### config.mk
export PLATFORM = asap7
export DESIGN_NAME = cpu_disp_scan
export DESIGN_NICKNAME = d
export VERILOG_FILES = /design/src/rtl/cpu_disp_scan.sv
export SDC_FILE = /design/constraint.sdc
export NUM_CORES = 1
export LEC_CHECK = 0
export BUFFER_PORTS_ARGS = -buffer_cell BUFx2_ASAP7_75t_R
export CORE_UTILIZATION = 55
export CORNER = BC
export CTS_CLUSTER_SIZE = 14
export DETAILED_ROUTE_END_ITERATION = 10
export GPL_TIMING_DRIVEN = 1
export PLACE_DENSITY = 0.76
export SYNTH_ARGS = -nofsm -noshare
export SYNTH_HDL_FRONTEND = slang
export SYNTH_SLANG_ARGS = --single-unit
export TNS_END_PERCENT = 30
### constraint.sdc
# times in ps, capacitances in fF
create_clock -name CLK -period 580 [get_ports CLK]
set_clock_uncertainty 15 [all_clocks]
set_input_delay 116 -clock CLK [delete_from_list [all_inputs] [get_ports CLK]]
set_output_delay 116 -clock CLK [all_outputs]
set_load 1 [all_outputs]
### src/rtl/cpu_disp_scan.sv
// Observation stage for the single-cycle CPU: snapshots PC/INST/R on each STEP and
// scans the button-selected word as eight hex digits on a multiplexed 7-segment display.
module cpu_disp_scan #(
  parameter int unsigned REFRESH_DIV  = 50000,
  parameter int unsigned DEBOUNCE_CYC = 1000000
) (
  input  logic        CLK,
  input  logic        RSTn,
  input  logic [31:0] PC,
  input  logic [31:0] INST,
  input  logic [31:0] R,
  input  logic        STEP,
  input  logic        SEL_BTN,
  output logic [7:0]  AN,
  output logic [7:0]  SEG,
  output logic [1:0]  SEL
);

  localparam int unsigned PS_W = $clog2(REFRESH_DIV);
  localparam int unsigned DB_W = $clog2(DEBOUNCE_CYC);
  localparam logic [PS_W-1:0] PS_MAX = PS_W'(REFRESH_DIV - 1);
  localparam logic [DB_W-1:0] DB_MAX = DB_W'(DEBOUNCE_CYC - 1);

  typedef enum logic [1:0] {
    SEL_PC   = 2'd0,
    SEL_INST = 2'd1,
    SEL_R    = 2'd2
  } sel_e;

  logic [31:0]     r_snap_pc;
  logic [31:0]     r_snap_inst;
  logic [31:0]     r_snap_r;
  logic            r_sync0;
  logic            r_sync1;
  logic            r_stable;
  logic [DB_W-1:0] r_db_cnt;
  sel_e            r_sel;
  logic [PS_W-1:0] r_presc;
  logic [2:0]      r_idx;
  logic [7:0]      r_an;
  logic [7:0]      r_seg;

  logic [31:0]     w_word;
  logic [3:0]      w_nib;
  logic            w_dp_on;

  // Active-low gfedcba pattern for one hex nibble.
  function automatic logic [6:0] hex7(input logic [3:0] n);
    logic [6:0] s;
    case (n)
      4'h0: s = 7'h40;
      4'h1: s = 7'h79;
      4'h2: s = 7'h24;
      4'h3: s = 7'h30;
      4'h4: s = 7'h19;
      4'h5: s = 7'h12;
      4'h6: s = 7'h02;
      4'h7: s = 7'h78;
      4'h8: s = 7'h00;
      4'h9: s = 7'h10;
      4'hA: s = 7'h08;
      4'hB: s = 7'h03;
      4'hC: s = 7'h46;
      4'hD: s = 7'h21;
      4'hE: s = 7'h06;
      default: s = 7'h0E;
    endcase
    return s;
  endfunction

  always_comb begin
    w_word = r_snap_r;
    case (r_sel)
      SEL_PC:   w_word = r_snap_pc;
      SEL_INST: w_word = r_snap_inst;
      default:  w_word = r_snap_r;
    endcase
    w_nib   = w_word[{r_idx, 2'b00} +: 4];
    w_dp_on = (r_idx == {1'b0, r_sel});
  end

  always_ff @(posedge CLK) begin
    if (!RSTn) begin
      r_snap_pc   <= '0;
      r_snap_inst <= '0;
      r_snap_r    <= '0;
      r_sync0     <= 1'b0;
      r_sync1     <= 1'b0;
      r_stable    <= 1'b0;
      r_db_cnt    <= '0;
      r_sel       <= SEL_PC;
      r_presc     <= '0;
      r_idx       <= '0;
      r_an        <= '1;
      r_seg       <= '1;
    end else begin
      if (STEP) begin
        r_snap_pc   <= PC;
        r_snap_inst <= INST;
        r_snap_r    <= R;
      end

      r_sync0 <= SEL_BTN;
      r_sync1 <= r_sync0;

      // The selection advances on the same edge the stable level rises.
      if (r_sync1 != r_stable) begin
        if (r_db_cnt == DB_MAX) begin
          r_stable <= r_sync1;
          r_db_cnt <= '0;
          if (r_sync1) begin
            case (r_sel)
              SEL_PC:   r_sel <= SEL_INST;
              SEL_INST: r_sel <= SEL_R;
              default:  r_sel <= SEL_PC;
            endcase
          end
        end else begin
          r_db_cnt <= r_db_cnt + 1'b1;
        end
      end else begin
        r_db_cnt <= '0;
      end

      if (r_presc == PS_MAX) begin
        r_presc <= '0;
        r_idx   <= r_idx + 3'd1;
      end else begin
        r_presc <= r_presc + 1'b1;
      end

      r_an  <= ~(8'h01 << r_idx);
      r_seg <= {~w_dp_on, hex7(w_nib)};
    end
  end

  assign AN  = r_an;
  assign SEG = r_seg;
  assign SEL = r_sel;

endmodule

### Yosys cells after proc, flatten, opt, wreduce, memory -nomap -nowiden

Memory sizes are Yosys's and may differ from the RTL's. A register that Yosys moved wholly into a read port is not among the register bits.
Index checks and enable logic that the tools add are counted.

| operators by class | value |
|---|---|
| equality and inequality tests | 5 |
| reduce and logical (&&, ||, !) cells | 6 |
| add/subtract/negate cells | 3 |
| mux-type cells | 2 |
| bitwise operators | 4 |
| shifts and indexed selects | 2 |

Operators by type and width:

| kind | number |
|---|---|
| $pmux W32 S2 | 1 |
| $shiftx A32 B6 Y4 | 1 |
| $add A20 B1 Y20 const B | 1 |
| $eq A20 B20 Y1 const B | 1 |
| $add A16 B1 Y16 const B | 1 |
| $eq A16 B16 Y1 const B | 1 |
| $not A8 Y8 | 1 |
| $shl A1 B3 Y8 const A | 1 |
| $pmux W2 S2 | 1 |
| $add A3 B1 Y3 const B | 1 |
| $eq A3 B2 Y1 | 1 |
| $not A1 Y1 | 3 |
| $reduce_and A3 Y1 | 1 |
| $reduce_or A3 Y1 | 1 |
| $eq A2 B1 Y1 const B | 1 |
| $logic_not A2 Y1 | 1 |
| $reduce_and A2 Y1 | 1 |
| $reduce_or A2 Y1 | 1 |
| $logic_not A1 Y1 | 1 |
| $ne A1 B1 Y1 | 1 |

| storage, ports and cells | value |
|---|---|
| input bits | 100 |
| word-level logic and storage cells | 35 |
| memories | 1 |
| output and inout port bits | 18 |
| register bits | 156 |
| bits in read-only memories | 112 |

Memory list:

| memory | depth | bits a word | read ports | clocked after memory_dff | write ports | RTL line | text |
|---|---|---|---|---|---|---|---|
| (name not given) | 16 | 7 | 1 | 1 | 0 | 50 | `case (n)` |

### Depth between registers and ports, before layout

Gate-level depths: netlist (run 1).

| logic depth | value |
|---|---|
| word-level depth | 3 |
| gate-level depth with buffers | 10 |
| depth with buffers taken out | 7 |

### Least setup slack after synthesis (run 1)

OpenSTA, ideal clock, no wires.

| path | value |
|---|---|
| path kind | register -> register |
| start | register r_presc[0] |
| end | register r_presc[15] |
| library setup time | 15.2 ps |
| slack | 303.9 ps |
| buffers on the path | 0 |
| data arrival time | 245.9 ps |
| data required time | 549.8 ps |
| cell stages (with the launch flop) | 8 |
| period minus slack after synthesis | 276.1 ps |
| path through | DFFHQNx1 -> OR4x1 -> OR5x1 -> OR4x1 -> OR3x1 -> OR2x2 -> OAI21x1 -> AND3x2 |

| on the way | value |
|---|---|
| longest elaborated chain between the ends | 2 |
| elaborated cells on any way between the ends | 3 |
| those cells by class | 1 x add/sub; 1 x eq/ne; 1 x reduce/logical |

Ends and longest elaborated chain:

| what | RTL line | text |
|---|---|---|
| start: declaration | 38 | `logic [PS_W-1:0] r_presc;` |
| start signal: assignment | 129 | `r_presc <= r_presc + 1'b1;` |
| branches (longest 2 deep; another with $add A16 B1 Y16) | -- |  |

Parallel ways; which one is timed is not known.
A chain may end at the register's enable or synchronous reset.

### Worst setup path in the final report (run 1)

| path | value |
|---|---|
| start | register r_sel[1], in the netlist SEL[1] |
| end | output SEL[1] |

RTL lines:

| what | RTL line | text |
|---|---|---|
| start: declaration | 37 | `sel_e r_sel;` |
| start signal: assignment | 91 | `r_sel <= SEL_PC;` |
| start signal: assignment | 113 | `SEL_PC: r_sel <= SEL_INST;` |
| start signal: assignment | 114 | `SEL_INST: r_sel <= SEL_R;` |
| end: declaration | 16 | `output logic [1:0] SEL` |

No word-level cell between the ends.

==> load_flow_metrics.sql, run 1 <==
INSERT INTO impl_metrics (metric_group, metric, value, unit) VALUES
('run_status', 'outcome', 'finished, final reports clean', ''),
('hold_path', 'cell_depth_of_the_worst_min_delay_path', '1', ''),
('placement', 'port_buffers', '117', ''),
('die', 'fp.dieArea', '248', 'um2'),
('cells_and_area', 'post_route_cells_drive_above_1_share', '0.424', ''),
('route', 'ant_nets', '0', ''),
('pwr', 'clkPwrFrac', '0.485', ''),
('yosys', 'synth.avg_cell_area', '0.137', 'um2'),
('die', 'die_w', '15.8', 'um'),
('route', 'detailroute.via_count', '7224', ''),
('grt', 'grt_pass1_vias', '6767', ''),
('pwr', 'power_dissipated_by_switching_net_loads', '226', 'uW'),
('hold_path', 'worstHoldPathType', 'flip-flop to flip-flop', ''),
('cells_and_area', 'syn2layout_area_growth', '14.5', '%'),
('yosys', 'post_synth_num_cell_types', '37', ''),
('clock_tree', 'clkLatencyLatePin', '66', 'ps'),
('grt', 'gr-usage-m2', '0.228', ''),
('die', 'rows', '50', ''),
('pwr', 'relative_contribution_of_combinational_cells_to_total_power', '0.091', ''),
('pwr', 'leakagePower', '75.1', 'nW'),
('route', 'wl_per_cell', '2.19', 'um'),
('route', 'post_drt_via_cell_ratio', '7.53', ''),
('route', 'overall_routed_net_length', '2.10', 'mm'),
('setup_path', 'r2r_end', 'SEG[5]', ''),
('timing', 'worst-slew-pin-transition', '245', 'ps'),
('yosys', 'syn-num-nets', '862', ''),
('grt', 'use_m3', '0.203', ''),
('die', 'start_util', '0.562', ''),
('setup_path', 'worst-r2r-setup-slack', '201', 'ps'),
('setup_path', 'worstRegToRegCells', '7', ''),
('grt', 'grtUsageTotal', '0.103', ''),
('yosys', 'synth_warnings', '1', ''),
('clock_tree', 'clk_root_buffer_cell', 'BUFx4_ASAP7_75t_R', ''),
('pwr', 'switching_power_share_of_the_total', '0.217', ''),
('timing', 'setup_tns', '0', 'ps'),
('yosys', 'area_of_the_mapped_netlist', '104', 'um2'),
('hold_path', 'worstHoldEndpoint', 'r_sync1', ''),
('clock_tree', 'cts-buffers-inserted', '17', ''),
('route', 'drt_drc_violations_left', '0', ''),
('cells_and_area', 'fillCellCount', '927', ''),
('die', 'die-height', '15.8', 'um'),
('clock_tree', 'ctsLongestPathBuffers', '2', ''),
('setup_path', 'timing_worst_setup_path_type', 'flip-flop to output pin', ''),
('pwr', 'fin_total_pwr', '1.04', 'mW'),
('yosys', 'number_of_synthesized_register_bits', '156', ''),
('cells_and_area', 'insertedDiodeCount', '0', ''),
('clock_tree', 'cts-hold-fix-buffers', '0', ''),
('timing', 'post-route-period-util', '0.688', ''),
('placement', 'placedCellCount', '928', ''),
('setup_path', 'required', '449', 'ps'),
('timing', 'timing.final.max_slew_violations', '0', ''),
('clock_tree', 'postCtsSetupRepairBufs', '0', ''),
('pwr', 'seq_power_share', '0.424', ''),
('setup_path', 'cp-start-kind', 'flip-flop', ''),
('timing', 'finalCriticalPeriod', '399', 'ps'),
('clock_tree', 'clkTransAtPathRegs', '12', 'ps'),
('grt', 'wire_length_of_the_first_global_routing_pass', '3.27', 'mm'),
('clock_tree', 'cts_resized', '0', ''),
('route', 'drt_first_pass_iters', '4', ''),
('placement', 'gpl.final_weighted_congestion', '0.562', ''),
('pwr', 'power.density', '8760', 'nW/um2'),
('route', 'detailedRoute.firstIterationViolations', '275', ''),
('cells_and_area', 'instances_no_fill', '959', ''),
('placement', 'placed_wire_length_estimate_after_detailed_placement', '1.56', 'mm'),
('clock_tree', 'cts_tree', 'done', ''),
('timing', 'finalHoldViolations', '0', ''),
('cells_and_area', 'multi_input_area', '52.5', 'um2'),
('setup_path', 'worst-endpoint-arrival', '268', 'ps'),
('yosys', 'synth_seq_area_share', '0.437', ''),
('cells_and_area', 'ff_latch_area', '45.5', 'um2'),
('clock_tree', 'clkSinkCount', '156', '');
## power by group through the flow
stage	Combinational (mW)	Clock (mW)	Sequential [mW]
after floorplan	0.0718	0	0.452
after global placement	0.0924	0	0.455
after detailed placement	0.0937	0	0.455
after CTS	0.0940	0.507	0.443
after global routing	0.0989	0.521	0.444
final	0.0949	0.506	0.443
## registers in the layout, summed over array words and instances (netlist names), 3 cells and up
| signal | flops |
|---|---|
| r_db_cnt | 20 |
| r_snap_pc | 32 |
| SEG | 8 |
| AN | 8 |
| r_snap_inst | 32 |
| r_snap_r | 32 |
| r_presc | 16 |
| r_idx | 3 |
## per-layer routing
layer	share of wire	vias to the layer above	wire length, um
M3	0.48	420	1020
M6	0	0	0
M5	0.041	0	85
M4	0.10	91	209
M1	-	2865	-
M2	0.37	3848	786
M7	0	-	0
## cell type report
cell class / instances / area share
Multi-Input combinational cell: 506 / 0.440
Sequential cell: 156 / 0.381
Timing Repair Buffer: 123 / 0.0764
Clock buffer: 27 / 0.0557
Tap cell: 100 / 0.0244
Inverter: 43 / 0.0161
Clock inverter: 4 / 0.00575
## cells in the mapped netlist (all sizes together)
library cell,instances,area share
XOR2,5,0.0077
AO211,2,0.0045
OR2,25,0.021
DFFHQN,156,0.44
NAND3,1,0.0015
AND4,11,0.011
AND3,32,0.027
NAND2,142,0.12
NOR2,11,0.0092
AND5,2,0.0022
XNOR2,4,0.0063
OAI22,2,0.0028
AO33,2,0.0028
AOI21,6,0.0067
OA21,17,0.017
AO31,1,0.0022
OR3,30,0.025
BUF,57,0.041
OA211,121,0.14
OR4,9,0.0090
AOI22,2,0.0028
AO21,9,0.0076
AO221,16,0.022
OAI21,19,0.021
MAJ,1,0.0013
AOI211,1,0.0017
INV,43,0.018
AND2,26,0.022
AOI221,3,0.0059
OR5,4,0.0045
OA31,2,0.0042
## worst max path at each step
stage,startpoint,end,slack [ps],cells past startpoint
2_1_floorplan,r_presc[0],r_presc[15],304,7
3_3_place_gp,SEL[1],SEG[5],215,7
3_5_place_dp,SEL[1],SEG[5],209,7
4_1_cts,SEL[1],SEL[1],184,2
5_1_grt,SEL[1],SEL[1],174,2
6_report,SEL[1],SEL[1],181,2
## critical path: stages (launching register included)
cell                  delay [ps]
DFFHQNx1_ASAP7_75t_R         103
INVx2_ASAP7_75t_R             66
BUFx2_ASAP7_75t_R             32
## cell families (layout without fill, tap and decap cells)
logic type / Yosys count / in the layout / share of synthesized area
simple gates: 293 / 293 / 0.252
compound gates: 203 / 203 / 0.237
flops: 156 / 156 / 0.437
buf+inv: 100 / 197 / 0.0591
xor+xnor: 9 / 9 / 0.0140
fa+ha+maj: 1 / 1 / 0.00126
## placed cells by master (no fill, tap or decap), types with 2 or more instances in the layout
cell type	n
DFFHQNx1_ASAP7_75t_R	156
NAND2x1_ASAP7_75t_R	142
OA211x2_ASAP7_75t_R	121
BUFx2_ASAP7_75t_R	118
INVx1_ASAP7_75t_R	41
AND3x1_ASAP7_75t_R	31
OR3x1_ASAP7_75t_R	29
AND2x2_ASAP7_75t_R	26
OR2x2_ASAP7_75t_R	25
OAI21x1_ASAP7_75t_R	19
OA21x2_ASAP7_75t_R	17
AO221x1_ASAP7_75t_R	16
BUFx10_ASAP7_75t_R	16
NOR2x1_ASAP7_75t_R	11
AND4x1_ASAP7_75t_R	11
AO21x1_ASAP7_75t_R	9
OR4x1_ASAP7_75t_R	8
AOI21x1_ASAP7_75t_R	6
BUFx24_ASAP7_75t_R	6
XOR2x2_ASAP7_75t_R	5
BUFx3_ASAP7_75t_R	5
OR5x1_ASAP7_75t_R	4
XNOR2x2_ASAP7_75t_R	3
AOI221x1_ASAP7_75t_R	3
AND5x1_ASAP7_75t_R	2
OAI22x1_ASAP7_75t_R	2
AO211x2_ASAP7_75t_R	2
OA31x2_ASAP7_75t_R	2
AO33x2_ASAP7_75t_R	2
AOI22x1_ASAP7_75t_R	2
INVx6_ASAP7_75t_R	2
BUFx12_ASAP7_75t_R	2
## stage by stage
stage	area (um2)	setup slack, ps	hold WS [ps]
after global routing	119	174	18.3
after CTS	119	184	17.4
after global placement	112	215	18.7
final	119	181	16.8
after floorplan	104	304	17.8
after detailed placement	112	209	19.0
Note: power is estimated with default switching activity, not from simulation.
==> inputs of run 2 (changes only) <==
==> constraint.sdc (replaced) <==
# times in ps, capacitances in fF
create_clock -name CLK -period 410 [get_ports CLK]
set_clock_uncertainty 15 [all_clocks]
set_input_delay 82 -clock CLK [delete_from_list [all_inputs] [get_ports CLK]]
set_output_delay 82 -clock CLK [all_outputs]
set_load 1 [all_outputs]
==> load_flow_metrics.sql, run 2 (synthesized netlist as in run 1, its figures left out) <==
INSERT INTO impl_metrics (metric_group, metric, value, unit) VALUES
('die', 'area_of_the_core', '185', 'um2'),
('pwr', 'leakagePower', '74.6', 'nW'),
('grt', 'wire_length_of_the_first_global_routing_pass', '3.36', 'mm'),
('cells_and_area', 'syn2layout_area_growth', '14.1', '%'),
('route', 'detailroute.via_count', '7333', ''),
('timing', 'post-route-period-util', '0.852', ''),
('route', 'm4_wirelength_from_detailed_routing', '222', 'um'),
('setup_path', 'worst-r2r-setup-slack', '61', 'ps'),
('setup_path', 'crit_path_max_incr_delay', '74', 'ps'),
('setup_path', 'cp-start-kind', 'flip-flop', ''),
('cells_and_area', 'mostFrequentLayoutCell', 'DFFHQNx1_ASAP7_75t_R', ''),
('hold_path', 'holdCritStartpoint', 'SEL_BTN', ''),
('cells_and_area', 'insertedDiodeCount', '0', ''),
('clock_tree', 'cts_tree', 'done', ''),
('route', 'detailedRoute.firstIterationViolations', '284', ''),
('placement', 'port_buffers', '117', ''),
('timing', 'setup_viol_count_final', '0', ''),
('setup_path', 'required', '313', 'ps'),
('grt', 'grt_start_max_net_pins', '107', ''),
('setup_path', 'path_buf_inv', '2', ''),
('route', 'drt-m2-wl', '820', 'um'),
('timing', 'worst-slew-pin-transition', '202', 'ps'),
('timing', 'achievable-frequency', '2860', 'MHz'),
('timing', 'finalHoldViolations', '0', ''),
('placement', 'gpl.final_weighted_congestion', '0.582', ''),
('clock_tree', 'cts-htree-levels', '4', ''),
('clock_tree', 'cts-buffers-inserted', '17', ''),
('clock_tree', 'ctsLongestPathBuffers', '2', ''),
('job', 'max_cap_violations', '0', ''),
('setup_path', 'timing_worst_setup_path_type', 'flip-flop to output pin', ''),
('pwr', 'power.density', '11800', 'nW/um2'),
('cells_and_area', 'final_cell_mix', '156 x DFFHQNx1_ASAP7_75t_R, 142 x NAND2x1_ASAP7_75t_R, 121 x OA211x2_ASAP7_75t_R', ''),
('route', 'm3RoutedLength', '1.01', 'mm'),
('pwr', 'worst_ir_drop_vdd', '3.49', 'mV'),
('setup_path', 'worstPathCellList', 'INVx1 -> BUFx2', ''),
('placement', 'placed_wire_length_estimate_after_detailed_placement', '1.63', 'mm'),
('setup_path', 'critical-path-slowest-cell', 'INVx1_ASAP7_75t_R', ''),
('die', 'fp.dieArea', '248', 'um2'),
('timing', 'timing.slew.headroom', '0.370', ''),
('setup_path', 'regToRegStartpoint', 'SEL[0]', ''),
('route', 'wl_per_cell', '2.23', 'um'),
('grt', 'grtUsageTotal', '0.106', ''),
('route', 'overall_routed_net_length', '2.14', 'mm'),
('setup_path', 'critical_path.max_fanout', '22', ''),
('timing', 'setup_tns', '0', 'ps'),
('clock_tree', 'cts_resized', '0', ''),
('grt', 'overflow', '0', ''),
('cells_and_area', 'top_regs', 'r_snap_inst: 32 flops, r_snap_pc: 32 flops, r_snap_r: 32 flops', ''),
('cells_and_area', 'post_route_cells_drive_above_1_share', '0.426', ''),
('clock_tree', 'clk_root_buffer_cell', 'BUFx4_ASAP7_75t_R', ''),
('route', 'ant_nets', '0', ''),
('setup_path', 'crit_path_start', 'SEL[0]', ''),
('clock_tree', 'cts-hold-fix-buffers', '0', ''),
('setup_path', 'worst-endpoint-arrival', '252', 'ps'),
('die', 'top_level_ports', '118', ''),
('timing', 'rsz_0062_raised_after_global_routing', 'no', ''),
('run_status', 'outcome', 'finished, final reports clean', ''),
('die', 'rows', '50', ''),
('clock_tree', 'clkLatencyLatePin', '67', 'ps'),
('cells_and_area', 'fin_nets', '949', ''),
('setup_path', 'timing.critical_path.max_delay_family', 'buffers and inverters', ''),
('route', 'drt_drc_violations_left', '0', ''),
('hold_path', 'worstHoldPathType', 'input port to flip-flop', ''),
('die', 'die-height', '15.8', 'um'),
('clock_tree', 'clkSinkCount', '156', ''),
('route', 'post_drt_via_cell_ratio', '7.62', ''),
('timing', 'finalCriticalPeriod', '349', 'ps'),
('timing', 'timing.final.max_slew_violations', '0', ''),
('route', 'drt_first_pass_iters', '4', ''),
('grt', 'grt_pass1_vias', '6888', ''),
('clock_tree', 'postCtsSetupRepairBufs', '0', ''),
('die', 'start_util', '0.562', ''),
('timing', 'hold_slack', '13.9', 'ps'),
('setup_path', 'end_kind', 'output pin', ''),
('clock_tree', 'clkTransAtPathRegs', '13', 'ps'),
('die', 'die_w', '15.8', 'um');
-- run 2: through the flow --
stage | util | area (um2) | power, mW | instances | setup slack (ps)
2_1_floorplan | - | 104 | 0.741 | 762 | 134
3_3_place_gp | 0.606 | 112 | 0.774 | 930 | 75.1
3_5_place_dp | 0.606 | 112 | 0.776 | 930 | 68.5
4_1_cts | 0.641 | 119 | 1.41 | 962 | 66.2
5_1_grt | 0.641 | 119 | 1.43 | 962 | 54.0
6_report | 0.641 | 119 | 1.41 | 962 | 60.6
-- run 2: path summary, 6_finish.rpt --
kind	endpoint	depth (start not counted)
setup / recovery	SEL[0]	2
hold / removal	r_sync0	2
setup reg to reg	SEG[0]	7
hold reg to reg	r_sync1	1
-- run 2: worst reg2reg max path, stage by stage, from the launching register on --
cell and delay (ps):
DFFHQNx1_ASAP7_75t_R 72, INVx1_ASAP7_75t_R 75, OA211x2_ASAP7_75t_R 53, AOI21x1_ASAP7_75t_R 13, AO221x1_ASAP7_75t_R 40, AO211x2_ASAP7_75t_R 33
AND4x1_ASAP7_75t_R 23, OR4x1_ASAP7_75t_R 13
-- run 2: metal layers --
metal	part of all wire	up-vias	track usage
M7	0	-	0
M6	0	0	0
M5	0.044	0	0.0363
M4	0.10	88	0.0359
M3	0.47	498	0.202
M2	0.38	3878	0.245
M1	-	2869	-
-- run 2: final cells by class --
cell class / count / area (um2)
clock inverter: 6 / 0.831
timing repair buffer: 125 / 9.40
tap: 100 / 2.92
clock buffer: 26 / 5.73
multi-input combinational: 506 / 52.5
sequential: 156 / 45.5
inverter: 43 / 1.92
fill: 994 / 66.4
-- run 2: report_power, final --
group / leakage [nW] / switching [mW] / internal (mW)
sequential: 24.8 / 0.0241 / 0.603
combinational: 43.8 / 0.0560 / 0.0765
clock: 6.02 / 0.241 / 0.406
==> inputs of run 3 (changes only) <==
--- a/config.mk
+++ b/config.mk
@@ -6,12 +6,14 @@
 export NUM_CORES = 1
 export LEC_CHECK = 0
 export BUFFER_PORTS_ARGS = -buffer_cell BUFx2_ASAP7_75t_R
-export CORE_UTILIZATION = 55
+export CELL_PAD_IN_SITES_DETAIL_PLACEMENT = 0
+export CELL_PAD_IN_SITES_GLOBAL_PLACEMENT = 1
+export CORE_UTILIZATION = 46
 export CORNER = BC
 export CTS_CLUSTER_SIZE = 14
 export DETAILED_ROUTE_END_ITERATION = 10
 export GPL_TIMING_DRIVEN = 1
-export PLACE_DENSITY = 0.76
+export PLACE_DENSITY = 0.79
 export SYNTH_ARGS = -nofsm -noshare
 export SYNTH_HDL_FRONTEND = slang
 export SYNTH_SLANG_ARGS = --single-unit
==> load_flow_metrics.sql, run 3 (synthesized netlist as in run 1, its figures left out) <==
INSERT INTO impl_metrics (metric_group, metric, value, unit) VALUES
('clock_tree', 'clkTransAtPathRegs', '12', 'ps'),
('cells_and_area', 'fillCellCount', '1135', ''),
('route', 'drt_drc_violations_left', '0', ''),
('cells_and_area', 'insertedDiodeCount', '0', ''),
('route', 'ant_nets', '0', ''),
('clock_tree', 'cts-buffers-inserted', '17', ''),
('die', 'area_of_the_core', '223', 'um2'),
('cells_and_area', 'multi_input_area', '52.5', 'um2'),
('route', 'post_drt_via_cell_ratio', '7.49', ''),
('pwr', 'worst_ir_drop_vdd', '3.16', 'mV'),
('cells_and_area', 'final_cell_mix', '156 x DFFHQNx1_ASAP7_75t_R, 142 x NAND2x1_ASAP7_75t_R, 121 x OA211x2_ASAP7_75t_R', ''),
('timing', 'timing.slew.headroom', '0.482', ''),
('clock_tree', 'clkSinkCount', '156', ''),
('job', 'max_cap_violations', '0', ''),
('placement', 'port_buffers', '117', ''),
('clock_tree', 'cts-hold-fix-buffers', '0', ''),
('route', 'wl_per_cell', '2.22', 'um'),
('grt', 'grt_start_max_net_pins', '100', ''),
('setup_path', 'worst-endpoint-arrival', '349', 'ps'),
('route', 'detailedRoute.firstIterationViolations', '263', ''),
('route', 'detailroute.via_count', '7289', ''),
('placement', 'placement.cell_area', '113', 'um2'),
('clock_tree', 'cts-htree-levels', '4', ''),
('cells_and_area', 'top_regs', 'r_snap_inst: 32 flops, r_snap_pc: 32 flops, r_snap_r: 32 flops', ''),
('clock_tree', 'ctsLongestPathBuffers', '2', ''),
('die', 'top_level_ports', '118', ''),
('hold_path', 'cell_depth_of_the_worst_min_delay_path', '2', ''),
('timing', 'achievable-frequency', '3210', 'MHz'),
('setup_path', 'cp-start-kind', 'flip-flop', ''),
('route', 'drt_first_pass_iters', '4', ''),
('timing', 'timing.final.max_slew_violations', '0', ''),
('cells_and_area', 'post_route_cells_drive_above_1_share', '0.426', ''),
('setup_path', 'worstRegToRegCells', '8', ''),
('setup_path', 'critical_path.max_fanout', '39', ''),
('die', 'die_w', '17.0', 'um'),
('die', 'fp.dieArea', '291', 'um2'),
('grt', 'wire_length_of_the_first_global_routing_pass', '3.41', 'mm'),
('placement', 'placed_wire_length_estimate_after_detailed_placement', '1.63', 'mm'),
('die', 'rows', '55', ''),
('setup_path', 'end_kind', 'flip-flop', ''),
('timing', 'setup_tns', '0', 'ps'),
('timing', 'rsz_0062_raised_after_global_routing', 'no', ''),
('die', 'die-height', '17.0', 'um'),
('grt', 'overflow', '0', ''),
('timing', 'setup_viol_count_final', '0', ''),
('pwr', 'leakagePower', '74.3', 'nW'),
('setup_path', 'required', '448', 'ps'),
('setup_path', 'timing_worst_setup_path_type', 'flip-flop to flip-flop', ''),
('die', 'start_util', '0.467', ''),
('timing', 'finalHoldViolations', '0', ''),
('grt', 'grtUsageTotal', '0.0919', ''),
('cells_and_area', 'ff_latch_area', '45.5', 'um2'),
('cells_and_area', 'mostFrequentLayoutCell', 'DFFHQNx1_ASAP7_75t_R', ''),
('clock_tree', 'clk_root_buffer_cell', 'BUFx4_ASAP7_75t_R', ''),
('hold_path', 'worstHoldPathType', 'input port to flip-flop', ''),
('grt', 'grt_pass1_vias', '6834', ''),
('clock_tree', 'clkLatencyLatePin', '63', 'ps'),
('timing', 'post-route-period-util', '0.759', ''),
('cells_and_area', 'syn2layout_area_growth', '13.8', '%'),
('pwr', 'fin_total_pwr', '1.37', 'mW'),
('placement', 'gpl.final_weighted_congestion', '0.594', ''),
('timing', 'finalCriticalPeriod', '311', 'ps'),
('timing', 'worst-slew-pin-transition', '166', 'ps'),
('route', 'overall_routed_net_length', '2.16', 'mm'),
('cells_and_area', 'fin_nets', '950', ''),
('cells_and_area', 'layout.cell_area.non_filler', '119', 'um2'),
('run_status', 'outcome', 'finished, final reports clean', ''),
('clock_tree', 'cts_tree', 'done', ''),
('clock_tree', 'cts_resized', '0', ''),
('clock_tree', 'postCtsSetupRepairBufs', '0', ''),
('pwr', 'power.density', '11600', 'nW/um2');
[run 3: cell types whose count changed in the layout (fill, tap and decap cells not counted), sizes merged]
| cell | delta |
|---|---|
| CKINVDC | -1 |
| BUF | +2 |
[run 3: worst paths after layout]
check | startpoint | end | slack, ps
setup / recovery | SEL[0] | SEG[5] | 99
hold / removal | SEL_BTN | r_sync0 | 17
setup reg to reg | SEL[0] | SEG[5] | 99
hold reg to reg | r_sync0 | r_sync1 | 19
[run 3: power by group]
group | switching, mW | leakage [nW] | total, mW | internal [mW]
combinational | 0.0564 | 43.9 | 0.133 | 0.0767
clock | 0.228 | 5.58 | 0.610 | 0.383
sequential | 0.0234 | 24.8 | 0.627 | 0.604
total | 0.308 | 74.3 | 1.37 | 1.06
[run 3: critical path, stage by stage, from the launching register on]
cell and delay (ps):
DFFHQNx1_ASAP7_75t_R 39, BUFx3_ASAP7_75t_R 37, NAND2x1_ASAP7_75t_R 32, OA211x2_ASAP7_75t_R 31
OA211x2_ASAP7_75t_R 27, OR4x2_ASAP7_75t_R 41, NAND2x1_ASAP7_75t_R 26, MAJx2_ASAP7_75t_R 25
AO221x1_ASAP7_75t_R 18
[run 3: metrics by stage]
step | setup WS [ps] | util | hold WS, ps | std cells
3_3_place_gp | 104 | 0.505 | 22.6 | 941
6_report | 98.8 | 0.532 | 16.8 | 973
4_1_cts | 99.9 | 0.532 | 14.3 | 973
5_1_grt | 89.8 | 0.532 | 13.0 | 973
3_5_place_dp | 97.6 | 0.505 | 22.6 | 941
2_1_floorplan | 134 | - | 17.8 | 762
[run 3: layout make-up]
type / count / area share
clock buffer: 27 / 0.0465
clock inverter: 5 / 0.00369
inverter: 43 / 0.0162
multi-input combinational: 506 / 0.443
sequential: 156 / 0.384
tap: 110 / 0.0271
timing repair buffer: 126 / 0.0801
[run 3: metal layers]
layer	GRT usage	vias to the layer above	routed length, um
M1	-	2872	-
M4	0.0292	74	185
M5	0.0241	0	59
M6	0	0	0
M3	0.175	412	1030
M7	0	-	0
M2	0.222	3931	889
